[config.mk]
export PLATFORM = asap7
export DESIGN_NAME = fetch_ctrl
export DESIGN_NICKNAME = d
export VERILOG_FILES = /design/src/rtl/fetch_ctrl_pkg.sv /design/src/rtl/fetch_ctrl_lat_counter.sv /design/src/rtl/fetch_ctrl.sv
export SDC_FILE = /design/constraint.sdc
export NUM_CORES = 1
export LEC_CHECK = 0
export ABC_AREA = 1
export BUFFER_PORTS_ARGS = -buffer_cell BUFx2_ASAP7_75t_R
export CAP_MARGIN = 40
export CORE_MARGIN = 1
export CORE_UTILIZATION = 45
export CORNER = WC
export DETAILED_ROUTE_END_ITERATION = 12
export PLACE_DENSITY = 0.77
export SETUP_SLACK_MARGIN = 10.0
export SLEW_MARGIN = 40
export SYNTH_ARGS = -nofsm -noshare
export SYNTH_HDL_FRONTEND = slang
export SYNTH_SLANG_ARGS = --single-unit
[constraint.sdc]
# times in ps, capacitances in fF
create_clock -name clk -period 408 [get_ports clk]
set_clock_uncertainty 5 [all_clocks]
set_input_delay 81.6 -clock clk [delete_from_list [all_inputs] [get_ports clk]]
set_output_delay 81.6 -clock clk [all_outputs]
set_load 2 [all_outputs]
[src/rtl/fetch_ctrl_pkg.sv]
// Shared definitions for the instruction-fetch sequencer.
// Holds the state encoding, the datapath select constants and the control-word decode.
package fetch_ctrl_pkg;

   typedef enum logic [2:0] {
      FS_IDLE  = 3'd0,
      FS_ADDR  = 3'd1,
      FS_WAIT  = 3'd2,
      FS_LATCH = 3'd3,
      FS_DONE  = 3'd4
   } fetch_state_e;

   localparam logic [2:0] SELB_REG   = 3'b000;
   localparam logic [2:0] SELB_PC4   = 3'b001;
   localparam logic [2:0] ALUOP_NONE = 3'b000;
   localparam logic [2:0] ALUOP_ADD  = 3'b001;

   typedef struct packed {
      logic       mem_wr;
      logic       iord;
      logic       alu_srca;
      logic [2:0] alu_srcb_sel;
      logic [2:0] alu_op;
      logic       ir_write;
      logic       pc_write;
      logic       fetch_busy;
      logic       fetch_done;
   } fetch_ctl_t;

   // Moore decode of one fetch state into the full control word.
   function automatic fetch_ctl_t decode_ctl(input fetch_state_e st);
      fetch_ctl_t c;
      c.mem_wr       = 1'b0;
      c.iord         = 1'b0;
      c.alu_srca     = 1'b0;
      c.alu_srcb_sel = SELB_REG;
      c.alu_op       = ALUOP_NONE;
      c.ir_write     = 1'b0;
      c.pc_write     = 1'b0;
      c.fetch_busy   = 1'b0;
      c.fetch_done   = 1'b0;
      case (st)
         FS_IDLE: begin
            c.fetch_busy = 1'b0;
         end
         FS_ADDR, FS_WAIT: begin
            c.fetch_busy = 1'b1;
         end
         FS_LATCH: begin
            c.fetch_busy   = 1'b1;
            c.ir_write     = 1'b1;
            c.pc_write     = 1'b1;
            c.alu_srcb_sel = SELB_PC4;
            c.alu_op       = ALUOP_ADD;
         end
         FS_DONE: begin
            c.fetch_busy = 1'b1;
            c.fetch_done = 1'b1;
         end
         default: begin
            c.fetch_busy = 1'b0;
         end
      endcase
      return c;
   endfunction

endpackage

[src/rtl/fetch_ctrl_lat_counter.sv]
// Loadable down-counter timing the memory read latency.
// Load wins over decrement; the count saturates at zero.
module lat_counter #(
   parameter int W = 2
) (
   input  logic         clk,
   input  logic         reset,
   input  logic         load,
   input  logic         dec,
   input  logic [W-1:0] load_val,
   output logic [W-1:0] cnt
);

   logic [W-1:0] cnt_r;

   // Count register: reset, load, or decrement while enabled.
   always_ff @(posedge clk) begin
      if (reset) begin
         cnt_r <= {W{1'b0}};
      end else if (load) begin
         cnt_r <= load_val;
      end else if (dec && (cnt_r != {W{1'b0}})) begin
         cnt_r <= cnt_r - W'(1);
      end else begin
         cnt_r <= cnt_r;
      end
   end

   assign cnt = cnt_r;

endmodule

[src/rtl/fetch_ctrl.sv]
// Instruction-fetch sequencer: drives the fetch-phase datapath selects and enables
// from request to commit, beside the main control FSM.
module fetch_ctrl
   import fetch_ctrl_pkg::*;
#(
   parameter int MEM_LAT = 2,
   parameter int CNT_W   = 32
) (
   input  logic             clk,
   input  logic             reset,
   input  logic             fetch_req,
   input  logic             stall,
   input  logic             flush,
   output logic             mem_wr,
   output logic             iord,
   output logic             alu_srca,
   output logic [2:0]       alu_srcb_sel,
   output logic [2:0]       alu_op,
   output logic             ir_write,
   output logic             pc_write,
   output logic             fetch_busy,
   output logic             fetch_done,
   output logic [CNT_W-1:0] fetch_count
);

   localparam int LAT_W = $clog2(MEM_LAT + 1);

   fetch_state_e     state_r;
   fetch_state_e     state_next_s;
   fetch_ctl_t       ctl_r;
   logic [CNT_W-1:0] count_r;
   logic [LAT_W-1:0] lat_cnt_s;
   logic             lat_load_s;
   logic             lat_dec_s;
   logic             lat_last_s;
   logic             start_ok_s;

   lat_counter #(
      .W(LAT_W)
   ) u_lat (
      .clk      (clk),
      .reset    (reset),
      .load     (lat_load_s),
      .dec      (lat_dec_s),
      .load_val (LAT_W'(MEM_LAT)),
      .cnt      (lat_cnt_s)
   );

   // Latency counter controls and the shared start qualifier.
   always_comb begin
      lat_load_s = 1'b0;
      lat_dec_s  = 1'b0;
      lat_last_s = 1'b0;
      start_ok_s = 1'b0;
      if (state_r == FS_ADDR) begin
         lat_load_s = 1'b1;
      end else begin
         lat_load_s = 1'b0;
      end
      if ((state_r == FS_WAIT) && !stall && !flush) begin
         lat_dec_s = 1'b1;
      end else begin
         lat_dec_s = 1'b0;
      end
      // Treat zero as last too so a corrupted count cannot strand the FSM in WAIT.
      if (lat_cnt_s <= LAT_W'(1)) begin
         lat_last_s = 1'b1;
      end else begin
         lat_last_s = 1'b0;
      end
      if (fetch_req && !stall && !flush) begin
         start_ok_s = 1'b1;
      end else begin
         start_ok_s = 1'b0;
      end
   end

   // Next-state logic; flush outranks stall, which outranks fetch_req.
   always_comb begin
      state_next_s = FS_IDLE;
      case (state_r)
         FS_IDLE: begin
            if (start_ok_s) state_next_s = FS_ADDR;
            else            state_next_s = FS_IDLE;
         end
         FS_ADDR: begin
            if (flush) state_next_s = FS_IDLE;
            else       state_next_s = FS_WAIT;
         end
         FS_WAIT: begin
            if (flush)           state_next_s = FS_IDLE;
            else if (stall)      state_next_s = FS_WAIT;
            else if (lat_last_s) state_next_s = FS_LATCH;
            else                 state_next_s = FS_WAIT;
         end
         FS_LATCH: begin
            state_next_s = FS_DONE;
         end
         FS_DONE: begin
            if (start_ok_s) state_next_s = FS_ADDR;
            else            state_next_s = FS_IDLE;
         end
         default: begin
            state_next_s = FS_IDLE;
         end
      endcase
   end

   // State, registered control word (decoded from next state) and commit counter.
   always_ff @(posedge clk) begin
      if (reset) begin
         state_r <= FS_IDLE;
         ctl_r   <= decode_ctl(FS_IDLE);
         count_r <= {CNT_W{1'b0}};
      end else begin
         state_r <= state_next_s;
         ctl_r   <= decode_ctl(state_next_s);
         if (state_r == FS_LATCH) begin
            count_r <= count_r + CNT_W'(1);
         end else begin
            count_r <= count_r;
         end
      end
   end

   assign mem_wr       = ctl_r.mem_wr;
   assign iord         = ctl_r.iord;
   assign alu_srca     = ctl_r.alu_srca;
   assign alu_srcb_sel = ctl_r.alu_srcb_sel;
   assign alu_op       = ctl_r.alu_op;
   assign ir_write     = ctl_r.ir_write;
   assign pc_write     = ctl_r.pc_write;
   assign fetch_busy   = ctl_r.fetch_busy;
   assign fetch_done   = ctl_r.fetch_done;
   assign fetch_count  = count_r;

endmodule
==> impl_metrics.ini <==
[cts]
cts.sinks = 39
clk_latency_ps = 81
cts.htree.levels = 2
clk_path_buf_depth = 2
cts_made_buffers = 5
cts_tree = built
clk_pin_slew_ps = 53
ctsRootBufferMaster = BUFx2

[worst_setup_path]
timing.rr.start = fetch_count[5]
setup.worst_path.class = register to register
worstSetupEndpointType = register
critical_path_peak_fanout = 5
reg2regPathDepth = 7
cp.required_ps = 462
regToRegEndpoint = fetch_count[22]
r2r_setup_slack_ps = 23
critPathLaunchType = register
cp.arrival_ps = 439

[sta]
worst_slew_pin_slew_ps = 145.5
max_freq_mhz = 2597
grt_setup_unrepaired = true
tns_ps = 0
worst_slack_ps = 22.87
slew_headroom_pct = 54.52
final-hold-violation-count = 0
finalMaxSlewViolations = 0
period_minus_slack_ps = 385.1
setup_viol = 0
period_share_pct = 94.39

[floorplan]
die-height_um = 11.03
initial_core_util_pct = 45.93
die_area_um2 = 121.6
rows = 33
num_io_pins = 50
fp.dieW_um = 11.03
core_area_um2 = 79.87

[drt]
ant_nets = 0
drt-total-wl_um = 647
num_vias = 2575
post_drt_wl_per_cell_um = 1.444
drtIter0Drc = 43
vias_per_cell = 5.748
drc_errors = 0
detail_route.first_pass.iterations = 3

[cells_and_area]
layout-drive-gt1-share_pct = 27.49
synthToLayoutAreaGrowth_pct = 17.29
antennaDiodeCount = 0
nets = 387
stdcell_area_um2 = 43.03

[logic_synthesis]
synth_warnings = 1
synth_top_area_share_pct = 31.00
synthCells = 324
ys_seq_elements = 39
synth_top_area_cell = DFFHQNx1
ys.flop_type = DFFHQNx1
syn-cell-area_um2 = 36.68
async_flop_share_pct = 0
ys_types = 26
synth_area_per_cell_um2 = 0.1132
seq_area_frac_synth_pct = 31.00
synth_area_leaders = DFFHQNx1, NOR2x1, NAND2x1

[flow_run]
cap_violations = 0

[min_path]
min_path_cells = 3
hold_path_end = state_r[1]
min_path_type = primary input to register
hold_start = flush

[placed_design]
dp_hpwl_um = 529.6
placed_area_um2 = 41.52
portBuffers = 42
place_congestion = 0.5313
place_ws_ps = 9.270

[global_route]
grt_use_total_pct = 6.713
grt_max_degree = 18
grt_overflow = 0
grt_first_pass_wirelength_mm = 1.080
grt_pass1_vias = 2552

[pwr]
p_leak_nw = 524.0
powerDensity_nw_per_um2 = 3400
irDropWorstVdd_mv = 0.9342

[run_status]
status = finished clean
area by class of cell:
cell class / instances / area, um2
multi-input combinational: 210 / 21.61
inverter: 59 / 2.639
tie: 7 / 0.3062
sequential: 39 / 11.37
fill: 449 / 36.84
tap: 66 / 1.925
clock buffer: 7 / 0.6853
timing repair buffer: 60 / 4.491
synth_stat cells (4+ instances only):
| cell | number |
|---|---|
| NOR2x1 | 68 |
| OAI21x1 | 15 |
| AND4x1 | 4 |
| OA21x2 | 11 |
| AND3x1 | 10 |
| NAND2x1 | 42 |
| AOI21x1 | 12 |
| AND2x2 | 11 |
| BUFx2 | 15 |
| NAND3x1 | 7 |
| AO21x1 | 6 |
| DFFHQNx1 | 39 |
| NOR2x2 | 4 |
| INVx1 | 56 |
| NOR3x1 | 7 |
metal layers:
| layer | track usage, % | up-vias | routed length [um] | part of all wire, % |
|---|---|---|---|---|
| M1 | - | 1096 | - | - |
| M2 | 14.55 | 1341 | 255 | 39 |
| M3 | 13.74 | 108 | 309 | 48 |
| M4 | 2.464 | 30 | 59 | 9.1 |
| M5 | 1.843 | 0 | 23 | 3.6 |
| M6 | 0 | 0 | 0 | 0 |
| M7 | 0 | - | 0 | 0 |
layout by cell type (no fill, tap or decap):
cell      count
AND3x1       10
INVx1        55
OR4x1         1
BUFx3         3
NOR2x1       67
OA211x2       1
BUFx6f        1
NAND2x2       1
AND5x1        1
NAND2x1      42
AND2x4        3
NOR3x1        7
AOI211x1      2
OR3x1         1
INVx2         4
OR5x1         1
BUFx2        61
NOR2x2        5
OA21x2       11
NAND3x2       2
OAI21x1      15
BUFx4f        1
BUFx10        1
TIELOx1       7
AND2x2       11
AOI21x1      12
NAND3x1       7
AND4x1        4
AO21x1        6
DFFHQNx1     39
power breakdown:
group / internal, W / leakage, nW / switching, W
sequential: 0.0000887 / 97.8 / 0.000000238
combinational: 0.00000246 / 415 / 0.00000469
clock: 0.0000213 / 10.8 / 0.0000283
per-stage QoR:
stage	util [%]	hold slack, ps	cells	total power, W
6_report	53.87	32.67	448	0.0001463
5_1_grt	53.87	29.60	448	0.0001499
4_1_cts	52.94	31.20	440	0.0001469
3_5_place_dp	51.99	93.47	432	0.0001006
3_3_place_gp	51.99	93.16	432	0.0001004
2_1_floorplan	-	90.06	330	0.0001000
registers in the layout (all words and copies together), names as in the netlist:
name / flops
fetch_busy: 1
alu_op: 1
state_r: 3
u_lat.cnt: 2
fetch_count: 32
kinds of logic after synthesis:
family	count (synthesis)	share of synthesized area (%)
flip-flops	39	31.00
other	1	0.1192
buffers and inverters	74	10.14
AND/OR/NAND/NOR	163	44.40
AO/OA/AOI/OAI	47	14.35
worst max path at each step:
stage	startpoint	end	slack (ps)	depth (start not counted)
6_report	fetch_count[5]	fetch_count[22]	23	7
5_1_grt	fetch_count[1]	fetch_count[14]	8	8
4_1_cts	fetch_count[1]	fetch_count[21]	11	7
3_5_place_dp	state_r[1]	fetch_count[21]	9	7
3_3_place_gp	state_r[1]	fetch_count[21]	15	7
2_1_floorplan	state_r[0]	fetch_count[21]	7	7
repair_timing:
| item | 4_1_cts | 5_1_grt |
|---|---|---|
| setup endpoints to repair | 4 | 7 |
| endpoints found under the hold margin | 0 | 0 |
| pin swaps | 0 | 2 |
| resized for setup | 0 | 1 |
| setup buffers | 1 | 8 |
| hold buffers | 0 | 0 |
worst max-delay path: stages, from the launching register on:
cell and delay (ps):
DFFHQNx1 102, NOR2x1 31, NAND2x1 33, NOR2x1 54, NAND2x1 48, NOR2x1 33
AOI21x1 21, OA21x2 37
Power figures use the tool's default switching activity.
